<file path="config.mk">
export PLATFORM = asap7
export DESIGN_NAME = multicycle_controller
export DESIGN_NICKNAME = d
export VERILOG_FILES = /design/src/rtl/mips_ctrl_pkg.sv /design/src/rtl/alu_decoder.sv /design/src/rtl/multicycle_controller.sv
export SDC_FILE = /design/constraint.sdc
export NUM_CORES = 1
export LEC_CHECK = 0
export BUFFER_PORTS_ARGS = -buffer_cell BUFx2_ASAP7_75t_R
export CORE_MARGIN = 1.2
export CORE_UTILIZATION = 40
export CORNER = BC
export CTS_BUF_LIST = BUFx2_ASAP7_75t_R
export CTS_CLUSTER_DIAMETER = 40
export CTS_CLUSTER_SIZE = 30
export DETAILED_ROUTE_END_ITERATION = 10
export HOLD_SLACK_MARGIN = 8.0
export PLACE_DENSITY = 0.7
export SYNTH_ARGS = -nofsm -noshare
export SYNTH_HDL_FRONTEND = slang
export SYNTH_SLANG_ARGS = --single-unit
</file>
<file path="constraint.sdc">
# times in ps, capacitances in fF
create_clock -name clk -period 230 [get_ports clk]
set_input_delay 57.5 -clock clk [delete_from_list [all_inputs] [get_ports clk]]
set_output_delay 57.5 -clock clk [all_outputs]
set_load 3 [all_outputs]
</file>
<file path="src/rtl/mips_ctrl_pkg.sv">
// rtl/mips_ctrl_pkg.sv - shared state, opcode, funct and mux-select constants for the multicycle MIPS controller
package mips_ctrl_pkg;

    typedef enum logic [3:0] {
        ST_FETCH    = 4'd0,
        ST_DECODE   = 4'd1,
        ST_MEMADR   = 4'd2,
        ST_MEMREAD  = 4'd3,
        ST_MEMWB    = 4'd4,
        ST_MEMWRITE = 4'd5,
        ST_EXECUTE  = 4'd6,
        ST_ALUWB    = 4'd7,
        ST_BRANCH   = 4'd8,
        ST_ADDIEXEC = 4'd9,
        ST_ADDIWB   = 4'd10,
        ST_JUMP     = 4'd11
    } state_t;

    localparam logic [5:0] OP_RTYPE = 6'b000000;
    localparam logic [5:0] OP_LW    = 6'b100011;
    localparam logic [5:0] OP_SW    = 6'b101011;
    localparam logic [5:0] OP_BEQ   = 6'b000100;
    localparam logic [5:0] OP_ADDI  = 6'b001000;
    localparam logic [5:0] OP_J     = 6'b000010;

    localparam logic [5:0] FN_ADD = 6'b100000;
    localparam logic [5:0] FN_SUB = 6'b100010;
    localparam logic [5:0] FN_AND = 6'b100100;
    localparam logic [5:0] FN_OR  = 6'b100101;
    localparam logic [5:0] FN_SLT = 6'b101010;

    localparam logic [2:0] ALU_AND = 3'b000;
    localparam logic [2:0] ALU_OR  = 3'b001;
    localparam logic [2:0] ALU_ADD = 3'b010;
    localparam logic [2:0] ALU_SUB = 3'b110;
    localparam logic [2:0] ALU_SLT = 3'b111;

    localparam logic [1:0] SRCB_REG   = 2'b00;
    localparam logic [1:0] SRCB_FOUR  = 2'b01;
    localparam logic [1:0] SRCB_IMM   = 2'b10;
    localparam logic [1:0] SRCB_IMMSH = 2'b11;

    localparam logic [1:0] PC_ALURES = 2'b00;
    localparam logic [1:0] PC_ALUOUT = 2'b01;
    localparam logic [1:0] PC_JUMP   = 2'b10;

endpackage

</file>
<file path="src/rtl/alu_decoder.sv">
// rtl/alu_decoder.sv - R-type funct to ALU operation map with illegal-funct flag
// Ports: is_rtype (instruction is R-type), funct (instr[5:0]),
//        alu_control (ALU op), funct_illegal (R-type funct not supported)
module alu_decoder
    import mips_ctrl_pkg::*;
(
    input  logic       is_rtype,
    input  logic [5:0] funct,
    output logic [2:0] alu_control,
    output logic       funct_illegal
);

    always_comb begin
        alu_control   = ALU_ADD;
        funct_illegal = 1'b0;
        if (is_rtype) begin
            case (funct)
                FN_ADD:  alu_control = ALU_ADD;
                FN_SUB:  alu_control = ALU_SUB;
                FN_AND:  alu_control = ALU_AND;
                FN_OR:   alu_control = ALU_OR;
                FN_SLT:  alu_control = ALU_SLT;
                default: funct_illegal = 1'b1;
            endcase
        end
    end

endmodule

</file>
<file path="src/rtl/multicycle_controller.sv">
// rtl/multicycle_controller.sv - control FSM sequencing the multicycle MIPS datapath
// Ports: clk, rst_n (async active-low); Opcode/Funct from IR, Zero flag,
//        Mem_Ready handshake; datapath mux selects, enables, ALU_Control,
//        Instr_Done and Illegal_Op pulses.
module multicycle_controller
    import mips_ctrl_pkg::*;
#(
    parameter logic [3:0] RESET_STATE = 4'd0
) (
    input  logic       clk,
    input  logic       rst_n,
    input  logic [5:0] Opcode,
    input  logic [5:0] Funct,
    input  logic       Zero,
    input  logic       Mem_Ready,
    output logic       IorD,
    output logic       MemRead,
    output logic       MemWrite,
    output logic       IRWrite,
    output logic       RegDst,
    output logic       MemtoReg,
    output logic       RegWrite,
    output logic       ALUSrcA,
    output logic [1:0] ALUSrcB,
    output logic [2:0] ALU_Control,
    output logic [1:0] PCSrc,
    output logic       PCEn,
    output logic       Instr_Done,
    output logic       Illegal_Op
);

    state_t     state;
    state_t     state_next;
    logic [2:0] dec_alu;
    logic       dec_illegal;

    alu_decoder u_alu_decoder (
        .is_rtype      (Opcode == OP_RTYPE),
        .funct         (Funct),
        .alu_control   (dec_alu),
        .funct_illegal (dec_illegal)
    );

    always_ff @(posedge clk or negedge rst_n) begin
        if (!rst_n) begin
            state <= state_t'(RESET_STATE);
        end else begin
            state <= state_next;
        end
    end

    always_comb begin
        state_next  = state;
        IorD        = 1'b0;
        MemRead     = 1'b0;
        MemWrite    = 1'b0;
        IRWrite     = 1'b0;
        RegDst      = 1'b0;
        MemtoReg    = 1'b0;
        RegWrite    = 1'b0;
        ALUSrcA     = 1'b0;
        ALUSrcB     = SRCB_REG;
        ALU_Control = 3'b000;
        PCSrc       = PC_ALURES;
        PCEn        = 1'b0;
        Instr_Done  = 1'b0;
        Illegal_Op  = 1'b0;

        case (state)
            ST_FETCH: begin
                MemRead     = 1'b1;
                ALUSrcB     = SRCB_FOUR;
                ALU_Control = ALU_ADD;
                // IR load and PC+4 only commit on the cycle memory delivers the word
                IRWrite     = Mem_Ready;
                PCEn        = Mem_Ready;
                if (Mem_Ready) state_next = ST_DECODE;
            end
            ST_DECODE: begin
                // Precompute the branch target into ALUOut regardless of opcode
                ALUSrcB     = SRCB_IMMSH;
                ALU_Control = ALU_ADD;
                case (Opcode)
                    OP_LW, OP_SW: state_next = ST_MEMADR;
                    OP_BEQ:       state_next = ST_BRANCH;
                    OP_ADDI:      state_next = ST_ADDIEXEC;
                    OP_J:         state_next = ST_JUMP;
                    OP_RTYPE: begin
                        if (dec_illegal) begin
                            Illegal_Op = 1'b1;
                            Instr_Done = 1'b1;
                            state_next = ST_FETCH;
                        end else begin
                            state_next = ST_EXECUTE;
                        end
                    end
                    default: begin
                        Illegal_Op = 1'b1;
                        Instr_Done = 1'b1;
                        state_next = ST_FETCH;
                    end
                endcase
            end
            ST_MEMADR: begin
                ALUSrcA     = 1'b1;
                ALUSrcB     = SRCB_IMM;
                ALU_Control = ALU_ADD;
                state_next  = (Opcode == OP_LW) ? ST_MEMREAD : ST_MEMWRITE;
            end
            ST_MEMREAD: begin
                IorD    = 1'b1;
                MemRead = 1'b1;
                if (Mem_Ready) state_next = ST_MEMWB;
            end
            ST_MEMWB: begin
                MemtoReg   = 1'b1;
                RegWrite   = 1'b1;
                Instr_Done = 1'b1;
                state_next = ST_FETCH;
            end
            ST_MEMWRITE: begin
                IorD     = 1'b1;
                MemWrite = 1'b1;
                if (Mem_Ready) begin
                    Instr_Done = 1'b1;
                    state_next = ST_FETCH;
                end
            end
            ST_EXECUTE: begin
                ALUSrcA     = 1'b1;
                ALU_Control = dec_alu;
                state_next  = ST_ALUWB;
            end
            ST_ALUWB: begin
                RegDst     = 1'b1;
                RegWrite   = 1'b1;
                Instr_Done = 1'b1;
                state_next = ST_FETCH;
            end
            ST_BRANCH: begin
                ALUSrcA     = 1'b1;
                ALU_Control = ALU_SUB;
                PCSrc       = PC_ALUOUT;
                PCEn        = Zero;
                Instr_Done  = 1'b1;
                state_next  = ST_FETCH;
            end
            ST_ADDIEXEC: begin
                ALUSrcA     = 1'b1;
                ALUSrcB     = SRCB_IMM;
                ALU_Control = ALU_ADD;
                state_next  = ST_ADDIWB;
            end
            ST_ADDIWB: begin
                RegWrite   = 1'b1;
                Instr_Done = 1'b1;
                state_next = ST_FETCH;
            end
            ST_JUMP: begin
                PCSrc      = PC_JUMP;
                PCEn       = 1'b1;
                Instr_Done = 1'b1;
                state_next = ST_FETCH;
            end
            default: state_next = ST_FETCH;
        endcase

        // Outputs are quiet for the whole reset window, not just after the edge
        if (!rst_n) begin
            IorD        = 1'b0;
            MemRead     = 1'b0;
            MemWrite    = 1'b0;
            IRWrite     = 1'b0;
            RegDst      = 1'b0;
            MemtoReg    = 1'b0;
            RegWrite    = 1'b0;
            ALUSrcA     = 1'b0;
            ALUSrcB     = SRCB_REG;
            ALU_Control = 3'b000;
            PCSrc       = PC_ALURES;
            PCEn        = 1'b0;
            Instr_Done  = 1'b0;
            Illegal_Op  = 1'b0;
        end
    end

endmodule

</file>
# --- After elaboration in Yosys (flattened, before gate mapping) ---
# Index checks and enable logic that the tools add are counted.
totals:
  reg_bits: 4
  out_inout_bits: 18
op_classes:
  n_eq_ne: 24
  mux: 42
  n_reduce_logical: 13
ops:
  columns: ["op", "n"]
  rows:
  - ["$eq A6 B6 Y1 const B", 7]
  - ["$pmux W4 S7", 1]
  - ["$mux W1", 24]
  - ["$pmux W4 S5", 1]
  - ["$eq A4 B3 Y1 const B", 4]
  - ["$eq A4 B4 Y1 const B", 4]
  - ["$reduce_or A5 Y1", 3]
  - ["$mux W3", 4]
  - ["$mux W4", 3]
  - ["$pmux W3 S4", 1]
  - ["$pmux W3 S3", 1]
  - ["$eq A4 B2 Y1 const B", 2]
  - ["$reduce_or A2 Y1", 4]
  - ["$reduce_or A4 Y1", 2]
  - ["$eq A6 B2 Y1 const B", 1]
  - ["$eq A6 B3 Y1 const B", 1]
  - ["$eq A6 B4 Y1 const B", 1]
  - ["$logic_not A6 Y1", 1]
  - ["$ne A2 B2 Y1 const B", 3]
  - ["$pmux W1 S3", 2]
  - ["$pmux W2 S3", 1]
  - ["$eq A4 B1 Y1 const B", 1]
  - ["$logic_not A4 Y1", 1]
  - ["$mux W2", 2]
  - ["other kinds (4)", 4]

# --- Logic depth before layout (Yosys ltp) ---
# Gate-level depths: netlist of run 1.
logic_depth:
  word_depth: 8
  mapped_depth: 6
  ltp_nobuf: 5

# --- Modules after synthesis ---
# From an unflattened synthesis of run 1, not the netlist that was laid out.
hier_totals:
  hier_cells: 113
  area_unflattened_um2: 11.620
modules_own_cells:
  columns: ["module", "n_inst", "cells_each", "area_per_inst_um2", "seq_area_each_um2"]
  rows:
  - ["multicycle_controller", 1, 99, 10.352, 1.516]
  - ["alu_decoder", 1, 14, 1.268, 0.000]

# --- Worst setup path before layout of run 1 ---
# No wires, ideal clock.
synth_path:
  kind: "input port to output port"
  from: "input port Opcode[1]"
  to: "output port Instr_Done"
  arrival_time_ps: 176.2
  t_required_ps: 172.5
  setup_slack_ps: -3.7
  cell_stages: 6
  n_path_buf: 1
  cell_sequence: "BUFx3 > MAJx2 > OR3x1 > AO21x1 > OA211x2 > OR2x6"
synth_via:
  elab_chain_len: 6
  word_cells_on_any_way: 12
  cone_classes: "eq/ne (5); mux (5); reduce/logical (2)"
synth_rtl:
  columns: ["element", "line_no", "text"]
  rows:
  - ["from (decl)", "multicycle_controller.sv:12", "input logic [5:0] Opcode,"]
  - ["$logic_not A6 Y1", "multicycle_controller.sv:38, multicycle_controller.sv:83", null]
  - ["$mux W1", "alu_decoder.sv:16", "if (is_rtype) begin"]
  - ["$mux W1", "multicycle_controller.sv:89", "if (dec_illegal) begin"]
  - ["$pmux W1 S2 (*)", "multicycle_controller.sv:83", "case (Opcode)"]
  - ["$pmux W1 S3 (*)", "multicycle_controller.sv:69", "case (state)"]
  - ["$mux W1 (*)", "multicycle_controller.sv:169", "if (!rst_n) begin"]
  - ["to (decl)", "multicycle_controller.sv:28", "output logic Instr_Done,"]
# Every way passes the cells marked *; elsewhere a longest branch is shown, timed or not.

# --- Worst setup path after layout of run 1 ---
layout_path:
  from: "input port Opcode[0]"
  to: "output port Instr_Done"
# Same word-level chain as after synthesis.

==> results of run 1 <==
-- power groups by stage --
stage                     Clock (W)  Sequential (W)  Combinational, W
after floorplan                   0       0.0000399          0.000194
after global placement            0       0.0000374          0.000263
after detailed placement          0       0.0000375          0.000265
after CTS                 0.0000270       0.0000371          0.000291
after global routing      0.0000287       0.0000375          0.000318
final                     0.0000269       0.0000370          0.000306
-- through the flow --
stage	hold slack [ps]	power [W]	worst slack, ps
global placement	56.4	0.000301	-17.2
CTS	41.3	0.000355	-10.8
finish	41.3	0.000370	-10.5
global route	41.6	0.000384	-14.6
floorplan	40.6	0.000234	-3.10
detailed placement	57.3	0.000303	-17.9
-- critical path: stages --
cell,delay (ps)
BUFx6f,9
OR4x1,33
OR3x1,25
AOI21x1,9
OA211x2,21
OR2x6,16
BUFx6f,12
-- synth_stat cells --
| cell | number |
|---|---|
| OR5x1 | 2 |
| OAI21x1 | 1 |
| OA211x2 | 5 |
| OR3x1 | 5 |
| AND5x1 | 2 |
| AND2x2 | 6 |
| OR2x6 | 1 |
| BUFx3 | 2 |
| OA21x2 | 4 |
| NOR3x1 | 1 |
| NAND2x1 | 7 |
| AO221x1 | 1 |
| INVx1 | 11 |
| AO21x1 | 11 |
| OR4x1 | 3 |
| BUFx6f | 1 |
| TIEHIx1 | 1 |
| OR2x2 | 2 |
| DFFASRHQNx1 | 4 |
| MAJx2 | 1 |
| AO32x1 | 2 |
| AOI21x1 | 5 |
| AOI211x1 | 1 |
| BUFx2 | 5 |
| AND3x1 | 13 |
| NOR2x1 | 3 |
| XNOR2x2 | 3 |
| AND4x1 | 5 |
-- kinds of logic after synthesis --
| logic type | share of synthesized area [%] |
|---|---|
| AOI/OAI and AO/OA | 28.4 |
| xor gates and xnor gates | 4.25 |
| adders and majority gates | 1.16 |
| buffers and inverters | 10.3 |
| DFF | 13.4 |
| other | 0.387 |
| and+or+nand+nor | 42.1 |
-- per-layer routing --
metal  wire, µm  part of all wire, %  vias to the layer above
M1            -                    -                      500
M2          101                   34                      635
M3          156                   52                       75
M4           28                  9.4                       17
M5           13                  4.4                        0
M6            0                    0                        0
M7            0                    0                        -
-- timing repair --
| item | in CTS | in global routing |
|---|---|---|
| setup endpoints to repair | 8 | 9 |
| setup buffers | 5 | 1 |
| pin swaps | 9 | 5 |
| endpoints found under the hold margin | 0 | 0 |
| cloned | 1 | 0 |
| gates resized for setup | 22 | 9 |
-- worst max path at each step --
stage,endpoint,slack (ps)
floorplan,Instr_Done,-3
global placement,Instr_Done,-17
detailed placement,Instr_Done,-18
CTS,Instr_Done,-11
global route,Instr_Done,-15
finish,Instr_Done,-10
-- cell type report --
| type | count | area, µm² | share of cell area, % |
|---|---|---|---|
| multi-input combinational | 84 | 8.88 | 50.1 |
| timing repair buffer | 57 | 5.32 | 30.0 |
| sequential | 4 | 1.52 | 8.56 |
| tap | 38 | 1.11 | 6.26 |
| inverter | 11 | 0.496 | 2.80 |
| clock buffer | 3 | 0.219 | 1.23 |
| tie | 4 | 0.175 | 0.988 |
==> out/qor.yml, run 1 <==
status: "finished, violations left"
failed_checks: "negative setup slack"
rows: 19
yosys.area.top_type: "DFFASRHQNx1"
die-area_um2: 59.6
cp.required_ps: 173
ctsHoldBuffers: 0
initial_utilization_pct: 42.1
power.internal_w: 0.000207
syn_avg_cell_area_um2: 0.105
fin_cells: 201
antenna-diode-count: 0
port_buffers: 33
largestRegisters: "state: 4 flops"
finClkSkew_ps: 0.846
slew_headroom_pct: 87.1
fp.coreArea_um2: 26.9
cts_sinks: 4
grt_pass1_wl_um: 494
stdcell_area_um2: 17.7
synth_area_um2: 11.3
clk_latency_ps: 25
tightest_slew_ps: 41.3
postPlaceCellArea_um2: 15.9
m2_usage_pct: 12.6
drt_iter0_drc: 26
rrSetupSlack_ps: 34
postRouteAntennaNets: 0
ys_warn_count: 1
htree_levels: 1
place_inst: 191
switchingPower_w: 0.000163
final_common_cell: "BUFx3"
rr_startpoint: "state[1]$_DFFE_PN0P_"
gr-total-overflow: 0
p_comb_share_pct: 82.7
drt_wl_total_um: 298
finalWeightedCongestion: 0.449
vias: 1227
drt-pass1-iter-count: 3
busiest_layer: "M3"
clkPwrFrac_pct: 7.3
synth-seq-cells: 4
setup_violations: 6
cts_max_path_buffers: 2
final_core_util_pct: 65.9
track_usage_pct: 6.11
endpoint_kind: "primary output"
fillers: 163
power.density_mw_per_mm2: 20900
setup_tns_ps: -29.1
wl_per_cell_um: 1.48
rr_worst_depth: 6
fin_ws_ps: -10.5
arrival_ps: 183
finalHoldViolCount: 0
synth.top_cell.area_share_pct: 13.4
slew_viol_final: 0
r2r-end: "state[1]$_DFFE_PN0P_"
final_cell_mix: "BUFx3, BUFx2, AND3x1"
swShare_pct: 44.1
power.share.sequential_pct: 10.0
grtUsagem4_pct: 1.40
dp_hpwl_um: 239
grt_max_degree: 19
drc: 0
nets: 181
synthCells: 108
fin_crit_sh_pct: 105
min_path_type: "in2async"
min_period_ps: 240
numCtsBuffers: 3
fmax_mhz: 4160
start_kind: "input port"
grt_util_m3_pct: 13.9
area_delta_synth_final_pct: 56.6
largest_reg_flops: 4
grt_pass1_vias: 1200
drive_above_1_share_pct: 52.8
path_clk_slew_ps: 7
maxCapViolations: 0
viasPerCell: 6.10
critical_path_class: "in2out"
die_w_um: 7.72
yosysSeqAreaShare_pct: 13.4
synth_cell_types: 28
io_pins: 34
die_h_um: 7.72
clockRootBuffer: "BUFx2"
critPathLaunch: "Opcode[0]"
synth_area_leaders: "DFFASRHQNx1, AND3x1, AO21x1"
leakage_nw: 12.6
top_register: "state"
worst-path-max-fanout: 3
cts_tree: "done"
peakVddDrop_mv: 10.4
rsz0062_at_grt: "true"
Note: power is estimated with default switching activity, not from simulation.
==> run 2: changes to the inputs <==
- CORE_ASPECT_RATIO: unset -> 0.9
- CORE_UTILIZATION: 40 -> 46
- PLACE_DENSITY: 0.7 -> 0.79
==> out/qor.yml, run 2 (synthesis gave the netlist of run 1 again) <==
status: "finished, violations left"
failed_checks: "negative setup slack"
cts_sinks: 4  # unchanged
clkPwrFrac_pct: 6.7  # -0.6 points
numCtsBuffers: 3  # unchanged
die_h_um: 7.10  # -8.0%
drt_wl_total_um: 354  # +19%
stdcell_area_um2: 18.3  # +3.5%
power.density_mw_per_mm2: 22400  # +7.5%
p_comb_share_pct: 84.1  # +1.4 points
rsz0062_at_grt: "true"
finClkSkew_ps: 0.784  # -0.0622 ps
maxCapViolations: 0  # unchanged
drc: 0  # unchanged
wl_per_cell_um: 1.77  # +19%
viasPerCell: 6.65  # +8.9%
cp.required_ps: 173  # about the same
fillers: 101  # -38%
area_delta_synth_final_pct: 62.0
gr-total-overflow: 0  # unchanged
tightest_slew_ps: 41.3  # -0.00302 ps
die-area_um2: 54.2  # -9.0%
slew_viol_final: 0  # unchanged
top_register: "state"
power.internal_w: 0.000231  # +12%
port_buffers: 33  # unchanged
clk_latency_ps: 25  # about the same
min_path_type: "in2async"
min_period_ps: 242  # +1.28 ps
largest_reg_flops: 4  # unchanged
worstPathCellList: "BUFx6f -> OR4x1 -> OR3x1 -> AOI21x1 -> OA211x2 -> OR2x6 -> BUFx6f"
endpoint_kind: "primary output"
finalWeightedCongestion: 0.453  # +0.82%
grt_pass1_wl_um: 536  # +8.5%
dp_hpwl_um: 244  # +2.0%
largestRegisters: "state: 4 flops"
post-place-ws_ps: -18.6  # -0.767 ps
drive_above_1_share_pct: 56.5  # +3.8 points
grt_max_degree: 19  # unchanged
arrival_ps: 184  # about the same
initial_utilization_pct: 50.5  # +8.4 points
fmax_mhz: 4140  # -0.53%
drt_iter0_drc: 10  # -62%
start_kind: "input port"
slew_headroom_pct: 87.1  # about the same
drt-pass1-iter-count: 4  # +1
fin_crit_sh_pct: 105  # +0.55 points
rows: 16  # -3
track_usage_pct: 7.51  # +1.4 points
ctsHoldBuffers: 0  # unchanged
antenna-diode-count: 0  # unchanged
final_common_cell: "BUFx3"
cts_max_path_buffers: 2  # unchanged
nets: 186  # +2.8%
cpMostUsedCell: "BUFx6f"
path_clk_slew_ps: 7  # about the same
setup_violations: 7  # +1
htree_levels: 1  # unchanged
cts_tree: "done"
critical_path_class: "in2out"
grt_pass1_vias: 1234  # +2.8%
postRouteAntennaNets: 0  # unchanged
die_w_um: 7.63  # -1.2%
fp.coreArea_um2: 22.4  # -17%
postPlaceCellArea_um2: 15.7  # -1.5%
cpPeakStageDelay_ps: 33  # about the same
peakVddDrop_mv: 9.27  # -11%
power.share.sequential_pct: 9.2  # -0.8 points
cpMaxStageDelayCell: "OR4x1"
finalHoldViolCount: 0  # unchanged
worst-path-max-fanout: 3  # unchanged
vias: 1329  # +8.3%
final_cell_mix: "BUFx3, BUFx2, AND3x1"
clockRootBuffer: "BUFx2"
leakage_nw: 13.4  # +5.9%
swShare_pct: 43.7  # -0.43 points
switchingPower_w: 0.000180  # +10%
fin_ws_ps: -11.7  # -1.28 ps
io_pins: 34  # unchanged
[run 2: through the flow]
stage	hold WS, ps	cells	TNS, ps	utilization (%)	power, W
after CTS	41.3	196	-28.5	78.2	0.000377
after detailed placement	56.6	185	-51.7	70.1	0.000303
final	41.7	200	-46.5	81.8	0.000411
after global routing	41.3	200	-74.7	81.8	0.000424
after floorplan	40.6	111	-3.10	-	0.000234
after global placement	56.4	185	-46.8	70.1	0.000299
[run 2: repair_timing]
item / CTS / global route
setup endpoints to repair: 8 / 10
setup buffers: 8 / 4
pin swaps: 10 / 6
resized for setup: 27 / 16
[run 2: power by group through the flow]
stage	clock network, W	registers, W	logic (W)
2_1_floorplan	0	0.0000399	0.000194
3_3_place_gp	0	0.0000371	0.000262
3_5_place_dp	0	0.0000374	0.000265
4_1_cts	0.0000274	0.0000378	0.000311
5_1_grt	0.0000289	0.0000380	0.000357
6_report	0.0000275	0.0000378	0.000346
[run 2: critical path, delay by kind of cell]
| family | cells | cell delay [ps] |
|---|---|---|
| compound gates | 2 | 30 |
| buf+inv | 2 | 21 |
| simple gates | 3 | 74 |
[run 2: routing by layer]
| metal | global-route usage [%] | up-vias | routed length [µm] |
|---|---|---|---|
| M1 | - | 510 | - |
| M2 | 15.0 | 685 | 109 |
| M3 | 17.0 | 115 | 189 |
| M4 | 1.37 | 19 | 38 |
| M5 | 2.76 | 0 | 16 |
| M6 | 0 | 0 | 0 |
| M7 | 0 | - | 0 |
[run 2: area by class of cell]
class	instances	area (µm²)	area share (%)
Multi-Input combinational cell	84	9.11	49.7
Timing Repair Buffer	62	5.82	31.7
Sequential cell	4	1.52	8.27
Tap cell	32	0.933	5.09
Inverter	11	0.554	3.02
Clock buffer	3	0.219	1.19
Tie cell	4	0.175	0.955
[run 2: path summary, 6_finish.rpt]
| check | start | to | slack (ps) | depth (start not counted) |
|---|---|---|---|---|
| setup / recovery | Opcode[0] | Instr_Done | -12 | 7 |
| hold reg to reg | state[2]$_DFFE_PN0P_ | state[2]$_DFFE_PN0P_ | 70 | 3 |
| max in group asynchronous | rst_n | state[3]$_DFFE_PN0P_ | 177 | 2 |
| setup reg to reg | state[1]$_DFFE_PN0P_ | state[1]$_DFFE_PN0P_ | 20 | 7 |
| hold / removal | rst_n | state[2]$_DFFE_PN0P_ | 42 | 2 |
| min in group clk | Mem_Ready | state[0]$_DFFE_PN0P_ | 66 | 4 |
==> run 3: changes to the inputs <==
- BUFFER_PORTS_ARGS: -buffer_cell BUFx2_ASAP7_75t_R -> unset
- CORE_UTILIZATION: 46 -> 58
- DONT_BUFFER_PORTS: unset -> 1
==> out/qor.yml, run 3 (synthesis gave the netlist of run 1 again) <==
critical_path_class: "reg2out"
postPlaceCellArea_um2: 12.5  # -21%
initial_utilization_pct: 65.2  # +15 points
multi_input_area_um2: 8.97  # -1.6%
port_buffers: 0  # -100%
postRouteAntennaNets: 0  # unchanged
rows: 14  # -2
drc: 0  # unchanged
fillers: 77  # -24%
path_clk_slew_ps: 7  # about the same
grt_pass1_wl_um: 420  # -22%
htree_levels: 1  # unchanged
clockRootBuffer: "BUFx2"
track_usage_pct: 6.80  # -0.71 points
slew_headroom_pct: 89.1  # +2.0 points
die_w_um: 7.06  # -7.5%
tightest_slew_ps: 34.9  # -6.39 ps
nets: 147  # -21%
finalWeightedCongestion: 0.498  # +10%
endpoint_kind: "primary output"
io_pins: 34  # unchanged
status: "finished, violations left"
peakVddDrop_mv: 6.90  # -26%
fmax_mhz: 4320  # +4.4%
numCtsBuffers: 3  # unchanged
fin_crit_sh_pct: 101  # -4.4 points
vias: 1135  # -15%
stdcell_area_um2: 14.4  # -21%
power.total_w: 0.000337  # -18%
cts_tree: "done"
fp.coreArea_um2: 17.4  # -23%
grt_pass1_vias: 952  # -23%
min_period_ps: 232  # -10.2 ps
cts_max_path_buffers: 2  # unchanged
clk_latency_ps: 25  # about the same
final_cell_mix: "BUFx3, AND3x1, AO21x1"
worst-path-max-fanout: 5  # +2
fin_ws_ps: -1.51  # +10.2 ps
cp.required_ps: 173  # about the same
finalHoldViolCount: 0  # unchanged
slew_viol_final: 0  # unchanged
setup_violations: 2  # -5
maxCapViolations: 0  # unchanged
seq_area_um2: 1.52  # unchanged
place_inst: 141  # -24%
setup_tns_ps: -1.82  # +44.7 ps
drive_above_1_share_pct: 42.6  # -14 points
failed_checks: "negative setup slack"
drt-pass1-iter-count: 3  # -1
fin_cells: 157  # -22%
power.density_mw_per_mm2: 23400  # +4.2%
final_common_cell: "BUFx3"
viasPerCell: 7.23  # +8.8%
min_path_type: "in2async"
finClkSkew_ps: 0.844  # +0.0604 ps
largestRegisters: "state: 4 flops"
start_kind: "register"
wl_per_cell_um: 1.89  # +6.5%
die-area_um2: 46.5  # -14%
antenna-diode-count: 0  # unchanged
grt_max_degree: 20  # +1
dp_hpwl_um: 206  # -15%
die_h_um: 6.59  # -7.2%
top_register: "state"
cts_sinks: 4  # unchanged
final_core_util_pct: 83.1  # +1.3 points
drt_iter0_drc: 47  # +37
rsz0062_at_grt: "true"
area_delta_synth_final_pct: 27.4
drt_wl_total_um: 296  # -16%
largest_reg_flops: 4  # unchanged
leakage_nw: 10.3  # -23%
gr-total-overflow: 0  # unchanged
ctsHoldBuffers: 0  # unchanged
arrival_ps: 174  # -10 ps
## run 3: path summary, 6_finish.rpt
check,startpoint,slack (ps),endpoint,cells after the start
min in group clk,Mem_Ready,50,state[0]$_DFFE_PN0P_,3
max reg2reg,state[2]$_DFFE_PN0P_,25,state[1]$_DFFE_PN0P_,7
max in group asynchronous,rst_n,205,state[1]$_DFFE_PN0P_,0
min reg2reg,state[3]$_DFFE_PN0P_,70,state[0]$_DFFE_PN0P_,3
max,state[2]$_DFFE_PN0P_,-2,PCEn,5
min,rst_n,14,state[3]$_DFFE_PN0P_,0
## run 3: repair_timing
action | CTS | global route
endpoints found under the hold margin | 0 | 0
setup endpoints to repair | 5 | 6
pin swaps | 0 | 6
gates cloned | 0 | 1
setup buffers | 5 | 7
resized for setup | 1 | 15
## run 3: worst max-delay path, cell delays in order, from the launching register on
cell and delay, ps:
DFFASRHQNx1 51, BUFx6f 18, AND4x1 25, AND3x1 23, OR2x2 16, AO21x2 15
## run 3: where the power goes
part / total, W / internal, W / switching [W]
logic: 0.000271 / 0.000135 / 0.000136
clock network: 0.0000272 / 0.0000171 / 0.0000101
registers: 0.0000384 / 0.0000310 / 0.00000730
## run 3: per-stage QoR
| step | hold WS [ps] | worst slack (ps) |
|---|---|---|
| 2_1_floorplan | 40.6 | -3.10 |
| 3_3_place_gp | 40.9 | 7.93 |
| 3_5_place_dp | 40.9 | 7.10 |
| 4_1_cts | 14.1 | -2.20 |
| 5_1_grt | 13.1 | -4.60 |
| 6_report | 14.1 | -1.51 |
## run 3: cell type report
cell class              count  share of cell area (%)
tie cells                   4                    1.21
well taps                  28                    5.66
inverters                  11                    3.64
multi-input cells          84                    62.2
repair buffers             23                    15.3
flip-flops and latches      4                    10.5
clock buffers               3                    1.52
## run 3: layer usage
metal / part of all wire, % / global-route usage (%) / wire [µm] / up-vias
M2: 35 / 16.1 / 105 / 579
M1: - / - / - / 432
M4: 12 / 1.71 / 35 / 17
M5: 7.4 / 3.38 / 22 / 0
M3: 45 / 12.1 / 133 / 107
M7: 0 / 0 / 0 / -
M6: 0 / 0 / 0 / 0
